`config.mk`:
```
export PLATFORM = asap7
export DESIGN_NAME = dr_ald_pipe
export DESIGN_NICKNAME = d
export VERILOG_FILES = /design/src/rtl/dr_ald_pkg.sv /design/src/rtl/dr_ald_antilog.sv /design/src/rtl/dr_ald_pipe.sv
export SDC_FILE = /design/constraint.sdc
export NUM_CORES = 1
export LEC_CHECK = 0
export ABC_CLOCK_PERIOD_IN_PS = 320
export BUFFER_PORTS_ARGS = -buffer_cell BUFx2_ASAP7_75t_R
export CORE_MARGIN = 0.75
export CORE_UTILIZATION = 35
export CORNER = BC
export DETAILED_ROUTE_END_ITERATION = 10
export GPL_TIMING_DRIVEN = 0
export PLACE_DENSITY_LB_ADDON = 0.3
export SKIP_LAST_GASP = 1
export SYNTH_ARGS = -nofsm -noshare
export SYNTH_HDL_FRONTEND = slang
export SYNTH_HIERARCHICAL = 1
export SYNTH_MINIMUM_KEEP_SIZE = 0
export SYNTH_SLANG_ARGS = --single-unit
```
`constraint.sdc`:
```
# times in ps, capacitances in fF
create_clock -name i_clk -period 320 [get_ports i_clk]
set_clock_uncertainty 20 [all_clocks]
set_input_delay 32 -clock i_clk [delete_from_list [all_inputs] [get_ports i_clk]]
set_output_delay 32 -clock i_clk [all_outputs]
set_load 2 [all_outputs]
```
`src/rtl/dr_ald_pkg.sv`:
```
// rtl/dr_ald_pkg.sv - shared widths, stage payload types and helpers for the approximate log divider
//   No ports; imported by dr_ald_pipe and dr_ald_antilog.
package dr_ald_pkg;

  localparam int A_W   = 16;  // dividend width
  localparam int B_W   = 8;   // divisor width
  localparam int Q_W   = 16;  // quotient width
  localparam int K1_W  = 4;   // leading-one position of the dividend, 0..15
  localparam int K2_W  = 3;   // leading-one position of the divisor, 0..7
  localparam int E_W   = 5;   // signed exponent difference, -8..15
  localparam int T_MAX = 7;   // widest legal truncated fraction

  // Stage 1 payload: log-domain operands. Fraction fields are sized for the
  // widest legal truncation; for narrower builds the upper bits stay zero.
  typedef struct packed {
    logic [K1_W-1:0]  k1;
    logic [K2_W-1:0]  k2;
    logic [T_MAX-1:0] x1t;
    logic [T_MAX-1:0] x2t;
    logic             zero_a;
    logic             dbz;
  } s1_t;

  // Stage 2 payload: log-domain quotient split into exponent and mantissa.
  typedef struct packed {
    logic [E_W-1:0] e;
    logic [T_MAX:0] m;
    logic           zero_a;
    logic           dbz;
  } s2_t;

  // Highest set bit position; returns 0 for a zero input (callers flag zero separately).
  function automatic logic [K1_W-1:0] find_leading_one16(input logic [A_W-1:0] v);
    logic [K1_W-1:0] pos;
    pos = '0;
    for (int i = 0; i < A_W; i++) begin
      if (v[i]) pos = K1_W'(i);
    end
    return pos;
  endfunction

  function automatic logic [K2_W-1:0] find_leading_one8(input logic [B_W-1:0] v);
    logic [K2_W-1:0] pos;
    pos = '0;
    for (int i = 0; i < B_W; i++) begin
      if (v[i]) pos = K2_W'(i);
    end
    return pos;
  endfunction

endpackage

```
`src/rtl/dr_ald_antilog.sv`:
```
// rtl/dr_ald_antilog.sv - combinational antilog shift plus divide-by-zero / zero-dividend override
//   e      in  [E_W-1:0]  signed exponent of the quotient
//   m      in  [T_MAX:0]  mantissa {1, fraction}, TRUNC_WIDTH fraction bits in the LSBs
//   zero_a in  1          dividend was zero
//   dbz    in  1          divisor was zero
//   q      out [Q_W-1:0]  integer quotient (floor)
//   q_dbz  out 1          divide-by-zero flag
module dr_ald_antilog
  import dr_ald_pkg::*;
#(
  parameter int TRUNC_WIDTH = 6
) (
  input  logic [E_W-1:0] e,
  input  logic [T_MAX:0] m,
  input  logic           zero_a,
  input  logic           dbz,
  output logic [Q_W-1:0] q,
  output logic           q_dbz
);

  logic [31:0] shifted;

  // With e <= 15 and m < 2^(t+1) the shifted value is below 2^(16+t),
  // so dropping the t fraction bits always leaves a 16-bit result.
  always_comb begin
    shifted = 32'(m) << e[E_W-2:0];
    q       = Q_W'(shifted >> TRUNC_WIDTH);
    q_dbz   = 1'b0;
    if (dbz) begin
      q     = '1;
      q_dbz = 1'b1;
    end else if (zero_a || e[E_W-1]) begin
      // A negative exponent means the true quotient is below 1.
      q = '0;
    end
  end

endmodule

```
`src/rtl/dr_ald_pipe.sv`:
```
// rtl/dr_ald_pipe.sv - 3-stage elastic Mitchell-style approximate divider, 16-bit / 8-bit
//   i_clk   in  1   clock
//   i_rst_n in  1   asynchronous active-low reset
//   i_valid in  1   input beat valid
//   o_ready out 1   block can accept input this cycle
//   i_a     in  16  dividend, unsigned
//   i_b     in  8   divisor, unsigned
//   o_valid out 1   result valid
//   i_ready in  1   downstream accepts result
//   o_q     out 16  approximate quotient (floor)
//   o_dbz   out 1   divide-by-zero flag, qualified by o_valid
module dr_ald_pipe
  import dr_ald_pkg::*;
#(
  parameter int TRUNC_WIDTH = 6
) (
  input  logic           i_clk,
  input  logic           i_rst_n,
  input  logic           i_valid,
  output logic           o_ready,
  input  logic [A_W-1:0] i_a,
  input  logic [B_W-1:0] i_b,
  output logic           o_valid,
  input  logic           i_ready,
  output logic [Q_W-1:0] o_q,
  output logic           o_dbz
);

  localparam int T = TRUNC_WIDTH;

  logic s1_valid, s2_valid, s3_valid;
  logic s1_adv, s2_adv, s3_adv;

  s1_t s1_c, s1_q;
  s2_t s2_c, s2_q;

  logic [K1_W-1:0] k1_c;
  logic [K2_W-1:0] k2_c;
  logic [T-2:0]    x1_top;
  logic [T-2:0]    x2_top;

  logic [T_MAX:0]  d_full;
  logic            d_neg;
  logic [T-1:0]    d_low;

  logic [Q_W-1:0]  q_c, q_q;
  logic            dbz_c, dbz_q;

  // Each stage moves when it is empty or its successor moves; the ready chain
  // runs back combinationally from i_ready so a full pipe still streams.
  assign s3_adv  = !s3_valid || i_ready;
  assign s2_adv  = !s2_valid || s3_adv;
  assign s1_adv  = !s1_valid || s2_adv;
  assign o_ready = s1_adv;

  assign o_valid = s3_valid;
  assign o_q     = q_q;
  assign o_dbz   = dbz_q;

  // Stage 1: log conversion. Shifting the operand so its leading one sits at
  // the MSB, then dropping the MSB, gives the left-aligned fraction; only the
  // top t-1 bits are kept and a 1 is forced in as the LSB.
  always_comb begin
    k1_c   = find_leading_one16(i_a);
    k2_c   = find_leading_one8(i_b);
    x1_top = (T-1)'((i_a << (4'd15 - k1_c)) >> (A_W - T));
    x2_top = (T-1)'((i_b << (3'd7 - k2_c)) >> (B_W - T));

    s1_c        = '0;
    s1_c.k1     = k1_c;
    s1_c.k2     = k2_c;
    s1_c.x1t    = T_MAX'({x1_top, 1'b1});
    s1_c.x2t    = T_MAX'({x2_top, 1'b1});
    s1_c.zero_a = (i_a == '0);
    s1_c.dbz    = (i_b == '0);
  end

  // Stage 2: log subtract. Both fractions are below 2^t, so the top bit of the
  // wide difference is the borrow; a borrow moves one unit out of the exponent
  // and the low t bits are the (wrapped) fraction of the quotient.
  always_comb begin
    d_full = {1'b0, s1_q.x1t} - {1'b0, s1_q.x2t};
    d_neg  = d_full[T_MAX];
    d_low  = T'(d_full);

    s2_c        = '0;
    s2_c.e      = {1'b0, s1_q.k1} - {2'b0, s1_q.k2} - {{(E_W-1){1'b0}}, d_neg};
    s2_c.m      = (T_MAX+1)'({1'b1, d_low});
    s2_c.zero_a = s1_q.zero_a;
    s2_c.dbz    = s1_q.dbz;
  end

  // Stage 3: antilog and special-case override.
  dr_ald_antilog #(
    .TRUNC_WIDTH (T)
  ) u_antilog (
    .e      (s2_q.e),
    .m      (s2_q.m),
    .zero_a (s2_q.zero_a),
    .dbz    (s2_q.dbz),
    .q      (q_c),
    .q_dbz  (dbz_c)
  );

  // Payload registers load only with a valid beat so a drained stage keeps its
  // last contents rather than picking up upstream noise.
  always_ff @(posedge i_clk or negedge i_rst_n) begin
    if (!i_rst_n) begin
      s1_valid <= 1'b0;
      s1_q     <= '0;
    end else if (s1_adv) begin
      s1_valid <= i_valid;
      if (i_valid) s1_q <= s1_c;
    end
  end

  always_ff @(posedge i_clk or negedge i_rst_n) begin
    if (!i_rst_n) begin
      s2_valid <= 1'b0;
      s2_q     <= '0;
    end else if (s2_adv) begin
      s2_valid <= s1_valid;
      if (s1_valid) s2_q <= s2_c;
    end
  end

  always_ff @(posedge i_clk or negedge i_rst_n) begin
    if (!i_rst_n) begin
      s3_valid <= 1'b0;
      q_q      <= '0;
      dbz_q    <= 1'b0;
    end else if (s3_adv) begin
      s3_valid <= s2_valid;
      if (s2_valid) begin
        q_q   <= q_c;
        dbz_q <= dbz_c;
      end
    end
  end

endmodule

```
==> flow_results.org, run 1 <==
** Power
- VDD sags by at most 0.00446 V.
- Total power draw :: 1140 µW
- Clock power frac :: 12.2%
- Internal cell power :: 687 µW
- For this design the total switching power over the nets is 456 µW.
- In this run, flip-flops and latches consume 30.4% of the power.
- Power per unit of standard cell area :: 16,000 nW/µm²
- Net switching is 39.9% of the power.
- Of the total power, combinational logic draws 57.3%.
- P_leak :: 0.0363 µW

** Routing
- In the detailed route, the total length drawn on M4 is 98 µm.
- Final routed wirelength across all metal layers :: 1.25 mm
- In this run the remaining antenna-violating nets after routing total 0.
- After the first detailed-routing iteration, the DRC count stood at 100.
- Length of routed wiring on M2 :: 477 µm
- Dividing the detail-routed wire length by the instance count gives 1.75 µm.
- In the routed layout, each cell is associated on average with a via count of 6.63.
- Routed wire length on M3 :: 658 µm
- The first detailed-routing pass took 3 iterations.
- Routed via count :: 4,723
- Remaining DRCs :: 0

** STA
- The tightest hold path in the finished design has a slack of -1.36 ps.
- Setup TNS :: -21.5 ps
- For the pin with the worst max-slew slack, the measured transition is 180 ps.
- The worst pin sits at a relative slew slack of 43.8%.
- Setup violations remaining at the end of the flow were counted as 2.
- Setup slack on the critical path of the routed design comes to -11.5 ps.
- The final max-slew violation count was 0.
- The number of hold violations in the final report was 1.
- F_max :: 3.02 GHz
- RSZ-0062 raised after global routing :: true
- Counting I/O delays and the setup requirement, the final critical path takes 331 ps.
- Final period util :: 104%

** Setup path
- Startpoint-to-endpoint class of the critical path :: register to register
- In this run the worst path has a maximum fanout of 2.
- Data required time of the critical path :: 332 ps
- Critical Path AT :: 343 ps
- STA classifies the critical path endpoint as a register.
- The number of cells on the worst reg-to-reg path is 15.
- The worst setup path is launched from a register.
- Launch instance of the worst register-to-register path :: s1_q[3]
- Capture point of the worst reg-to-reg path :: s2_q[13]
- Setup slack on the worst flop-to-flop path :: -11 ps

** Place
- Buffers placed on the I/O ports in this run total 34.
- GPL Wtd Cong :: 0.523
- Detailed placement finished with a half-perimeter wire length of 979 µm.
- In this run, placement finished with an instance count of 693.
- At the placement stage, the worst setup path has a slack of -17.1 ps.

** Layout
- Number of standard cells in the final layout excluding fillers :: 712
- Relative to the synthesized area, the layout overhead comes to 15.6%.
- Summing all flip-flop and latch instances after layout gives 19.7 µm².
- Count of nets after finishing :: 649
- The multi-input combinational cells in the finished layout cover a total of 36.2 µm².
- Leaving out fill and tap cells, the most frequent cell in the layout is AO21x1_ASAP7_75t_R.
- Share of layout cells above drive strength 1 :: 32.1%
- Number of filler instances in the final layout :: 887
- Most frequent cells in the layout :: 70 x AO21x1_ASAP7_75t_R, 68 x INVx1_ASAP7_75t_R, 62 x BUFx2_ASAP7_75t_R
- The number of antenna diodes in the final layout is 0.

** Synthesis
- Async SR Flop Fraction :: 100%
- DFFASRHQNx1_ASAP7_75t_R takes more of the synthesized area than any other cell.
- Number of cells produced by synthesis :: 503
- The top cell type by area accounts for 31.8% of the synthesized area.
- Most used flip-flop cell after synthesis :: DFFASRHQNx1_ASAP7_75t_R
- The share of the Yosys chip area taken by registers is 31.8%.
- The netlist uses 49 different library cells.
- After synthesis the netlist holds a flip-flop and latch count of 52.
- The synthesized netlist occupies a cell area of 61.9 µm².
- Synth top area cells :: DFFASRHQNx1_ASAP7_75t_R 32%, AO21x1_ASAP7_75t_R 9.9%, INVx1_ASAP7_75t_R 4.9%, AND2x2_ASAP7_75t_R 4.5%, NOR2x1_ASAP7_75t_R 4.5%
- Synth warnings :: 33
- Mean instance size in the synthesized netlist :: 0.123 µm²

** Floorplan
- Number of placement rows :: 49
- Initial Utilization :: 35.2%
- Die extent in y :: 14.8 µm
- In this run the standard cell core region covers 176 µm².
- Number of placed I/O pins :: 47
- Area enclosed by the die boundary :: 219 µm²
- Measured along the x axis, the die boundary spans 14.8 µm.

** Clock tree
- The clock passes through at most 2 buffers.
- For the worst-skew pair, the clock arrives at the later sink with an insertion delay of 44 ps.
- CTS H-tree depth :: 2
- TritonCTS built the clock tree.
- Counting every sink on the clock net gives 52.
- Clock tree synthesis inserted a total of 5 buffers.
- Clock-pin transition on the worst setup and hold timing paths :: 22 ps
- CTS placed an instance of BUFx4_ASAP7_75t_R at the clock tree root.

** Global route
- The first global-routing pass estimated 2.07 mm of wire.
- Entering global routing, the biggest net connects 53 pins.
- The via count of the first global-routing pass is 4,391.
- In the global route stage, overall resource usage came out at 7.19%.
- The total overflow left after global routing is 0.

** Job
- Number of max-cap violations :: 0

** Run status
- The checks that failed: hold timing, setup timing.
- The run finished, with violations left.

** Hold path
- The worst hold path belongs to the class input port to async pin.
-- cell type report --
type	instances	area share, %
Inverter	74	4.74
Clock buffer	6	1.04
Tap cell	98	3.99
Tie cell	60	3.67
Clock inverter	1	0.122
Buffer	29	3.67
Multi-Input combinational cell	346	50.5
Sequential cell	52	27.5
Timing Repair Buffer	46	4.72
-- routing by layer --
layer | global-route usage, % | share of wire (%)
M5 | 0.850 | 1.0
M6 | 0 | 0
M7 | 0 | 0
M2 | 16.0 | 38
M3 | 16.0 | 53
M4 | 1.67 | 7.9
-- Yosys cell counts, types with 2 or more instances --
library cell and n:
OR2x2_ASAP7_75t_R 12, AOI21x1_ASAP7_75t_R 7, NOR2x1_ASAP7_75t_R 32, OR3x2_ASAP7_75t_R 2, OA211x2_ASAP7_75t_R 17, FAx1_ASAP7_75t_R 7, OR4x1_ASAP7_75t_R 10, DFFASRHQNx1_ASAP7_75t_R 52
BUFx6f_ASAP7_75t_R 4, AO21x2_ASAP7_75t_R 3, AND2x2_ASAP7_75t_R 32, OA31x2_ASAP7_75t_R 3, AND3x1_ASAP7_75t_R 18, AO22x1_ASAP7_75t_R 5, OA21x2_ASAP7_75t_R 27, AO21x1_ASAP7_75t_R 70
AO211x2_ASAP7_75t_R 2, OR3x1_ASAP7_75t_R 24, NAND2x1_ASAP7_75t_R 22, INVx2_ASAP7_75t_R 2, AO221x1_ASAP7_75t_R 12, NOR3x1_ASAP7_75t_R 2, OR5x1_ASAP7_75t_R 2, INVx3_ASAP7_75t_R 2
AO32x1_ASAP7_75t_R 6, BUFx4f_ASAP7_75t_R 4, BUFx3_ASAP7_75t_R 3, AND4x1_ASAP7_75t_R 4, AOI221x1_ASAP7_75t_R 2, BUFx2_ASAP7_75t_R 18, INVx1_ASAP7_75t_R 69, OAI21x1_ASAP7_75t_R 11
-- flip-flops by register name, indices dropped and copies added, names as in the netlist --
register  cells
s1_q         19
o_q          16
s2_q         13
o_dbz         1
o_valid       1
s1_valid      1
s2_valid      1
-- power by group through the flow --
stage / logic [µW] / clock network [µW] / registers (µW)
finish: 655 / 139 / 348
global route: 685 / 148 / 352
CTS: 656 / 142 / 349
detailed placement: 649 / 0 / 356
global placement: 645 / 0 / 355
floorplan: 548 / 0 / 352
-- critical path: stages, from the launching register on --
cell                     delay, ps
DFFASRHQNx1_ASAP7_75t_R         44
INVx2_ASAP7_75t_R                8
AND2x4_ASAP7_75t_R              16
FAx1_ASAP7_75t_R                14
INVx1_ASAP7_75t_R               13
FAx1_ASAP7_75t_R                17
INVx1_ASAP7_75t_R               12
FAx1_ASAP7_75t_R                24
FAx1_ASAP7_75t_R                22
FAx1_ASAP7_75t_R                20
INVx1_ASAP7_75t_R               12
FAx1_ASAP7_75t_R                24
FAx1_ASAP7_75t_R                22
XNOR2x2_ASAP7_75t_R             25
AND2x2_ASAP7_75t_R              14
AO21x1_ASAP7_75t_R              11
-- worst max path at each step --
stage / cells past startpoint / endpoint / from / slack [ps]
after floorplan: 14 / s2_q[13] / s1_q[10] / -7
after global placement: 13 / s2_q[12] / s1_q[10] / -16
after detailed placement: 13 / s2_q[12] / s1_q[10] / -17
after CTS: 14 / s2_q[12] / s1_q[3] / -12
after global routing: 15 / s2_q[13] / s1_q[3] / -24
final: 15 / s2_q[13] / s1_q[3] / -11
-- per-stage QoR --
step,util (%),instance area (µm²)
floorplan,-,64.5
global placement,39.7,69.8
detailed placement,39.7,69.8
CTS,40.7,71.6
global route,40.7,71.6
finish,40.7,71.6
-- what timing repair did --
| action | in CTS | in global routing |
|---|---|---|
| gates resized for setup | 2 | 0 |
| setup buffers | 2 | 0 |
| endpoints found under the hold margin | 10 | 0 |
| hold buffers | 10 | 0 |
| endpoints found under the setup margin | 2 | 3 |
-- cell families (layout without fill, tap and decap cells) --
group	count (synthesis)	in the layout	synth area share, %
flip-flops	52	52	31.8
AO/OA/AOI/OAI	173	173	31.0
XOR/XNOR	1	1	0.259
AND/OR/NAND/NOR	165	165	24.7
buffers and inverters	103	156	9.70
other	2	60	0.141
adder cells (fa/ha/maj)	7	7	2.31
Power figures use the tool's default switching activity.
==> run 2: changes to the inputs <==
--- a/config.mk
+++ b/config.mk
@@ -18,4 +18,2 @@
 export SYNTH_HDL_FRONTEND = slang
-export SYNTH_HIERARCHICAL = 1
-export SYNTH_MINIMUM_KEEP_SIZE = 0
 export SYNTH_SLANG_ARGS = --single-unit
--- a/constraint.sdc
+++ b/constraint.sdc
@@ -5,2 +5,2 @@
 set_output_delay 32 -clock i_clk [all_outputs]
-set_load 2 [all_outputs]
+set_load 10 [all_outputs]
==> flow_results.org, run 2 <==
** Power
- Total power draw :: 1120 µW (-2.1%)
- Power per unit of standard cell area :: 16,700 nW/µm² (+4.8%)
- P_leak :: 0.0341 µW (-6.1%)
- Clock power frac :: 12.9% (+0.7 points)
- Largest vdd supply drop :: 0.00442 V (-1.0%)
- The part of the power in combinational logic was 55.0% (-2.3 points).
- Internal cell power :: 620 µW (-9.7%)
- The proportion of power drawn by flip-flops and latches is 32.1% (+1.7 points).
- Proportion of total power due to net switching :: 44.5% (+4.7 points)
- The power spent charging and discharging nets was 498 µW (+9.3%).

** Routing
- The routed wire length was 1.17 mm (-6.4%).
- Routed via count :: 4,373 (-7.4%)
- Number of optimization iterations in the first detailed-route pass :: 4 (+1)
- Number of vias per cell :: 6.70 (+0.96%)
- Length of routed wiring on M2 :: 462 µm (-3.1%)
- WL/cell :: 1.79 µm (+2.0%)
- Number of routed nets with antenna violations :: 0 (unchanged)
- The sum of M3 wire segment lengths after detailed routing is 617 µm (-6.2%).
- The starting DRC count in detailed routing is 69 (-31%).
- The number of remaining DRC errors was 0 (unchanged).
- The routed length on M4 is 68 µm (-31%).

** Place
- Placed Instances :: 633 (-8.7%)
- Detailed placer's ending HPWL :: 906 µm (-7.5%)
- The final estimated routing congestion in global placement is 0.517 (-1.1%).
- Number of port buffers :: 36 (+5.9%)
- The pre-CTS setup slack was -33.2 ps (-16.1 ps).

** Floorplan
- Initial Utilization :: 35.3% (+0.10 points)
- The core footprint came to 162 µm² (-7.6%).
- The horizontal die dimension was 14.3 µm (-3.4%).
- The number of rows created at floorplan is 47 (-4.1%).
- The number of top-level pins is 47 (unchanged).
- Area enclosed by the die boundary :: 205 µm² (-6.6%)
- Die extent in y :: 14.3 µm (-3.4%)

** Synthesis
- Cell with the most instances after synthesis :: INVx1_ASAP7_75t_R
- The fraction of registers with async set or reset after synthesis is 100% (unchanged).
- The number of register bits inferred by synthesis is 52 (unchanged).
- The commonest cells after synthesis are 63 x INVx1_ASAP7_75t_R, 52 x DFFASRHQNx1_ASAP7_75t_R, 51 x AO21x1_ASAP7_75t_R.
- The number of different library cells in the post-synthesis netlist was 40 (-18%).
- The synthesis warning total came to 1 (-97%).
- In the post-synthesis netlist, the biggest area contributors are DFFASRHQNx1_ASAP7_75t_R 34%, AO21x1_ASAP7_75t_R 7.8%, OA211x2_ASAP7_75t_R 6.3%, OA21x2_ASAP7_75t_R 5.7%, INVx1_ASAP7_75t_R 4.8%.
- Post-Syn Area :: 57.4 µm² (-7.3%)
- Sequential fraction of the synthesis area :: 34.3% (+2.5 points)
- Area fraction of the dominant cell type after synthesis :: 34.3% (+2.5 points)
- Most used flip-flop cell after synthesis :: DFFASRHQNx1_ASAP7_75t_R
- The average footprint of a synthesized cell came to 0.127 µm² (+3.1%).
- Post-synth top area cell :: DFFASRHQNx1_ASAP7_75t_R
- Number of cells produced by synthesis :: 452 (-10%)

** Setup path
- Delay of the slowest cell on the worst path :: 45 ps (about the same)
- The worst setup path is of the register to register kind.
- Slowest stage cell, crit path :: DFFASRHQNx1_ASAP7_75t_R
- CP Cell Sequence :: INVx2 -> AND2x4 -> FAx1 -> INVx1 -> FAx1 -> INVx1 -> FAx1 -> INVx1 -> FAx1 -> FAx1 -> FAx1 -> INVx1 -> FAx1 -> XOR2x2 -> OR3x1 -> OA21x2
- Critical Path AT :: 362 ps (+19 ps)
- The startpoint identified for the worst register-to-register timing path is s1_q[3].
- Launching element type of the critical path :: register
- Among the stages of the critical path, the cell type that occurs most often is FAx1_ASAP7_75t_R.
- Crit. End Element :: register
- Critical Path Source :: s1_q[3]
- The maximum net fanout on the critical path came to 2 (unchanged).
- Data required time of the critical path :: 332 ps (about the same)

** Layout
- Layout-stage area growth over the synthesis result :: 16.5%
- Number of standard cells in the final layout excluding fillers :: 653 (-8.3%)
- The net count of the finished layout is 593 (-8.6%).
- Most frequent cells in the layout :: 62 x INVx1_ASAP7_75t_R, 62 x BUFx2_ASAP7_75t_R, 52 x DFFASRHQNx1_ASAP7_75t_R, 52 x TIEHIx1_ASAP7_75t_R, 51 x AO21x1_ASAP7_75t_R
- Share of layout cells above drive strength 1 :: 35.1% (+3.0 points)
- The final antenna diode count was 0 (unchanged).
- The fill cell instance count of the final layout came to 864 (-2.6%).
- Largest register by flop count :: s1_q
- Largest register FFs :: 19 (unchanged)

** Clock tree
- Number of sinks handled by clock tree synthesis :: 52 (unchanged)
- CTS H-tree depth :: 2 (unchanged)
- TritonCTS clock tree :: built
- The maximum number of buffers from clock root to sink was 2 (unchanged).
- CTS buffer count :: 5 (unchanged)
- Skew-Pair Late Insertion Delay :: 44 ps (about the same)
- The clock input transition at the sequential cells of the worst setup and hold paths was 21 ps (about the same).
- The tree is rooted in a BUFx4_ASAP7_75t_R.

** STA
- Final-report max-slew violation count :: 0 (unchanged)
- Final period util :: 109% (+5.9 points)
- Setup repair after global routing could not meet its margin everywhere.
- Setup TNS :: -40.2 ps (-18.7 ps)
- Final number of setup-violating endpoints :: 2 (unchanged)
- Number of hold violations in the final report :: 0 (-1)
- Measured slew at the worst slew-check pin :: 171 ps (-8.88 ps)
- Worst relative slew slack :: 46.6% (+2.8 points)
- F_max :: 2.85 GHz (-5.4%)
- The shortest period the worst path allows was 350 ps (+18.9 ps).
- The slack of the critical path came to -30.3 ps (-18.9 ps).

** Global route
- Pin count of the biggest net entering global routing :: 53 (unchanged)
- The via count of the first global-routing pass is 4,228 (-3.7%).
- The global-route wire length before repair is 1.93 mm (-6.3%).
- The aggregate global-route resource usage was 6.99% (-0.20 points).
- Remaining global-route overflow :: 0 (unchanged)

** Job
- The number of max-capacitance violations reported was 0 (unchanged).

** Hold path
- In this run the worst hold path is classified as input port to register.
- The worst hold path begins at i_a[1].

** Run status
- Violated checks :: setup timing
- Status :: complete, but fails checks
-- run 2: cell types whose count changed in the layout (fill, tap and decap cells not counted), sizes merged, moves of 3 or more --
cell / delta
AO22: -5
AOI21: +12
OR3: -8
OA211: +14
INV: -7
OA31: -3
AND3: -4
AO221: -8
AO21: -21
TIELO: -8
OA21: +5
NOR2: -14
OR2: -4
AND2: -6
-- run 2: worst max-delay path, delay by kind of cell, from the launching register on --
kind            cells  cell delay (ps)
buf+inv             5               58
flops               1               45
simple gates        2               28
fa+ha+maj           7              139
xor+xnor            1               31
compound gates      1               15
-- run 2: cells by family (layout without fill, tap and decap cells) --
logic type / after synthesis / after routing / synth area share [%]
AO/OA/AOI/OAI: 167 / 167 / 32.2
AND/OR/NAND/NOR: 130 / 130 / 20.9
flip-flops: 52 / 52 / 34.3
other: 1 / 52 / 0.0762
adder cells (fa/ha/maj): 7 / 7 / 2.49
XOR/XNOR: 1 / 1 / 0.279
buffers and inverters: 94 / 150 / 9.68
-- run 2: worst paths after layout --
check                           endpoint  slack [ps]  cells after the start
worst max-delay path            s2_q[13]         -30                     16
worst min-delay path             s1_q[1]           3                      4
worst max register to register  s2_q[13]         -30                     16
worst min register to register  s2_q[14]          18                      1
max in group asynchronous       s1_q[21]         236                      2
min in group asynchronous         o_q[2]           8                      2
-- run 2: cell type report --
cell class / count / area (µm²) / share of cell area, %
Buffer: 28 / 2.58 / 3.86
Inverter: 66 / 2.99 / 4.47
Multi-Input combinational cell: 305 / 32.1 / 48.0
Sequential cell: 52 / 19.7 / 29.5
Clock buffer: 6 / 0.744 / 1.11
Tap cell: 94 / 2.74 / 4.10
Clock inverter: 2 / 0.160 / 0.240
Tie cell: 52 / 2.27 / 3.40
Timing Repair Buffer: 48 / 3.54 / 5.30
-- run 2: power by group through the flow --
stage          registers (µW)  clock network (µW)  logic [µW]
6_report                  359                 144         615
5_1_grt                   364                 154         642
4_1_cts                   360                 147         615
3_5_place_dp              368                   0         609
3_3_place_gp              366                   0         605
2_1_floorplan             360                   0         520
-- run 2: metrics by stage --
step                area (µm²)  util (%)  hold slack [ps]
global placement          65.0      40.0             18.0
finish                    66.9      41.2             2.72
detailed placement        65.0      40.0             18.3
global route              66.9      41.2             1.01
CTS                       66.7      41.1            0.574
floorplan                 59.6         -            -4.90
-- run 2: metal layers --
metal	share of wire, %	GRT usage, %	up-vias
M1	-	-	1721
M2	40	15.7	2451
M3	53	15.2	178
M4	5.8	1.56	23
M5	1.5	1.18	0
M6	0	0	0
M7	0	0	-
-- run 2: timing repair --
item,CTS,global route
endpoints found under the hold margin,10,1
setup buffers,2,1
resized for setup,2,0
hold buffers,8,1
setup endpoints to repair,3,3
==> run 3: changes to the inputs <==
- CORE_UTILIZATION: 35 -> 30
- GPL_TIMING_DRIVEN: 0 -> unset
==> flow_results.org, run 3 (synthesis results as in run 2) <==
** Run status
- The run finished, with violations left.
- Violated checks :: hold timing, setup timing

** Place
- Post-place setup slack :: -22.9 ps (+10.3 ps)
- The half-perimeter wire length of the detailed placement result came to 874 µm (-3.5%).
- Number of port buffers :: 46 (+28%)
- GPL Wtd Cong :: 0.546 (+5.6%)

** Power
- The power density over cell area was 16,800 nW/µm² (+0.73%).
- The leakage power was 0.0324 µW (-5.0%).
- The maximum resistive drop on vdd is 0.00447 V (+1.2%).

** STA
- Setup repair after global routing could not meet its margin everywhere.
- Worst relative slew slack :: 44.3% (-2.3 points)
- The final-report setup violation count was 2 (unchanged).
- Final setup slack of the worst path :: -27.1 ps (+3.24 ps)
- F_max :: 2.88 GHz (+0.93%)
- The final max-slew violation count was 0 (unchanged).
- The actual slew at the worst max-slew pin is 178 ps (+7.35 ps).
- The tightest hold margin was -4.29 ps (-7.01 ps).
- Setup TNS :: -34.5 ps (+5.72 ps)
- The number of hold violations in the final report was 17 (+17).
- The part of the cycle the worst path needs came to 108% (-1.0 points).
- Final period demand of the worst path :: 347 ps (-3.24 ps)

** Setup path
- The maximum net fanout on the critical path came to 2 (unchanged).
- The cell family contributing the most delay on the critical path is adder cells.
- The critical path arrival was 358 ps (-4 ps).
- Data required time of the critical path :: 331 ps (about the same)
- Slowest stage cell, crit path :: DFFASRHQNx1_ASAP7_75t_R
- The delay contributed by the slowest stage of the critical path is 42 ps (-3 ps).
- CP Cell Sequence :: INVx1 -> AND2x2 -> FAx1 -> INVx1 -> FAx1 -> INVx1 -> FAx1 -> INVx1 -> FAx1 -> FAx1 -> FAx1 -> INVx1 -> FAx1 -> XOR2x2 -> OR3x1 -> OA21x2
- Launching element type of the critical path :: register
- The buffer and inverter count on the worst path was 5 (unchanged).
- Startpoint-to-endpoint class of the critical path :: register to register
- Crit. End Element :: register
- Critical Path Most Common Cell :: FAx1_ASAP7_75t_R

** Hold path
- Path type of the worst min-delay path :: input port to async pin

** Layout
- The final antenna diode count is 0 (unchanged).
- Relative to the synthesized area, the layout overhead comes to 13.6%.
- Ranked by flip-flop count, first place goes to s1_q.
- The share of layout cells above drive strength 1 is 32.7% (-2.3 points).
- The net count of the finished layout was 575 (-3.0%).
- Leaving out fill and tap cells, the most frequent cell in the layout is INVx1_ASAP7_75t_R.
- Number of filler instances in the final layout :: 970 (+12%)
- Largest register FFs :: 19 (unchanged)
- Most frequent cells in the layout :: 63 x INVx1_ASAP7_75t_R, 53 x BUFx2_ASAP7_75t_R, 52 x DFFASRHQNx1_ASAP7_75t_R, 52 x TIEHIx1_ASAP7_75t_R, 51 x AO21x1_ASAP7_75t_R

** Clock tree
- Clock tree synthesis selected as its root buffer the cell BUFx4_ASAP7_75t_R.
- TritonCTS built the clock tree.
- Number of sinks handled by clock tree synthesis :: 52 (unchanged)
- CTS H-tree depth :: 2 (unchanged)
- The clock insertion delay at the later pin of the skew report is 45 ps (about the same).
- CTS buffer count :: 5 (unchanged)
- The maximum number of buffers from clock root to sink was 2 (unchanged).
- Clock-pin transition on the worst setup and hold timing paths :: 22 ps (about the same)
- The total of cells resized after clock tree synthesis came to 0 (-2).

** Routing
- First-iteration detailed-routing DRC count :: 160 (+130%)
- Number of vias per cell :: 6.57 (-1.9%)
- The number of routed nets with antenna violations came to 0 (unchanged).
- Final routed wirelength across all metal layers :: 1.13 mm (-3.1%)
- WL/cell :: 1.76 µm (-1.6%)
- The iteration count of the initial detailed-routing pass was 3 (-1).
- Routed via count :: 4,223 (-3.4%)
- Remaining DRCs :: 0 (unchanged)

** Global route
- The overall overflow remaining after global route is 0 (unchanged).
- Via count of the first global-routing pass :: 4,044 (-4.4%)
- The largest net degree at the start of global routing was 53 (unchanged).
- All-layer global routing usage :: 6.11% (-0.89 points)
- The global-route wire length before repair was 1.90 mm (-1.9%).

** Floorplan
- The initial cell density of the core was 30.1% (-5.2 points).
- The overall die area is 235 µm² (+15%).
- The core footprint is 190 µm² (+17%).
- The number of rows created at floorplan came to 51 (+8.5%).
- Die extent in y :: 15.3 µm (+7.2%)
- Width of the die :: 15.3 µm (+7.2%)
- Number of placed I/O pins :: 47 (unchanged)

** Job
- The number of max-capacitance violations reported came to 0 (unchanged).
run 3: final cells by class:
| type | instances | area, µm² | share of cell area (%) |
|---|---|---|---|
| well taps | 102 | 2.97 | 4.56 |
| multi-input cells | 305 | 32.1 | 49.2 |
| flip-flops and latches | 52 | 19.7 | 30.2 |
| clock buffers | 6 | 0.744 | 1.14 |
| repair buffers | 58 | 4.30 | 6.60 |
| tie cells | 52 | 2.27 | 3.49 |
| clock inverters | 2 | 0.160 | 0.246 |
| inverters | 66 | 2.97 | 4.56 |
run 3: per-stage QoR:
stage / util (%) / cell area (µm²) / total power, µW / cells / hold slack [ps]
after global placement: 33.5 / 63.8 / 960 / 628 / 18.3
after floorplan: - / 59.6 / 880 / 503 / -4.90
after global routing: 34.3 / 65.2 / 1140 / 643 / 1.99
final: 34.3 / 65.2 / 1100 / 643 / -4.29
after detailed placement: 33.5 / 63.8 / 963 / 628 / 19.5
after CTS: 34.3 / 65.2 / 1110 / 643 / 1.38
run 3: metal layers:
layer / GRT usage, % / vias up / wire length, µm
M6: 0 / 0 / 0
M1: - / 1684 / -
M4: 1.29 / 24 / 73
M3: 12.9 / 170 / 572
M5: 0.877 / 0 / 17
M2: 14.4 / 2345 / 466
M7: 0 / - / 0
run 3: path summary, 6_finish.rpt:
check | start | slack (ps) | endpoint | cells past startpoint
worst max-delay path | s1_q[3] | -27 | s2_q[13] | 16
worst min-delay path | i_rst_n | -4 | o_q[10] | 1
worst max register to register | s1_q[3] | -27 | s2_q[13] | 16
worst min register to register | o_q[0] | 19 | o_q[0] | 1
max in group asynchronous | i_rst_n | 245 | s1_q[10] | 1
min in group i_clk | i_a[0] | -0.7 | s1_q[1] | 4
run 3: where the power goes:
| group | leakage, µW | switching [µW] | total [µW] | internal [µW] |
|---|---|---|---|---|
| Combinational | 0.0254 | 338 | 573 | 234 |
| Clock | 0.000723 | 81.4 | 144 | 62.6 |
| Sequential | 0.00625 | 72.2 | 382 | 309 |
run 3: repair_timing:
| action | CTS | global route |
|---|---|---|
| endpoints found under the hold margin | 7 | 0 |
| setup buffers | 0 | 0 |
| endpoints found under the setup margin | 2 | 3 |
| hold buffers | 7 | 0 |
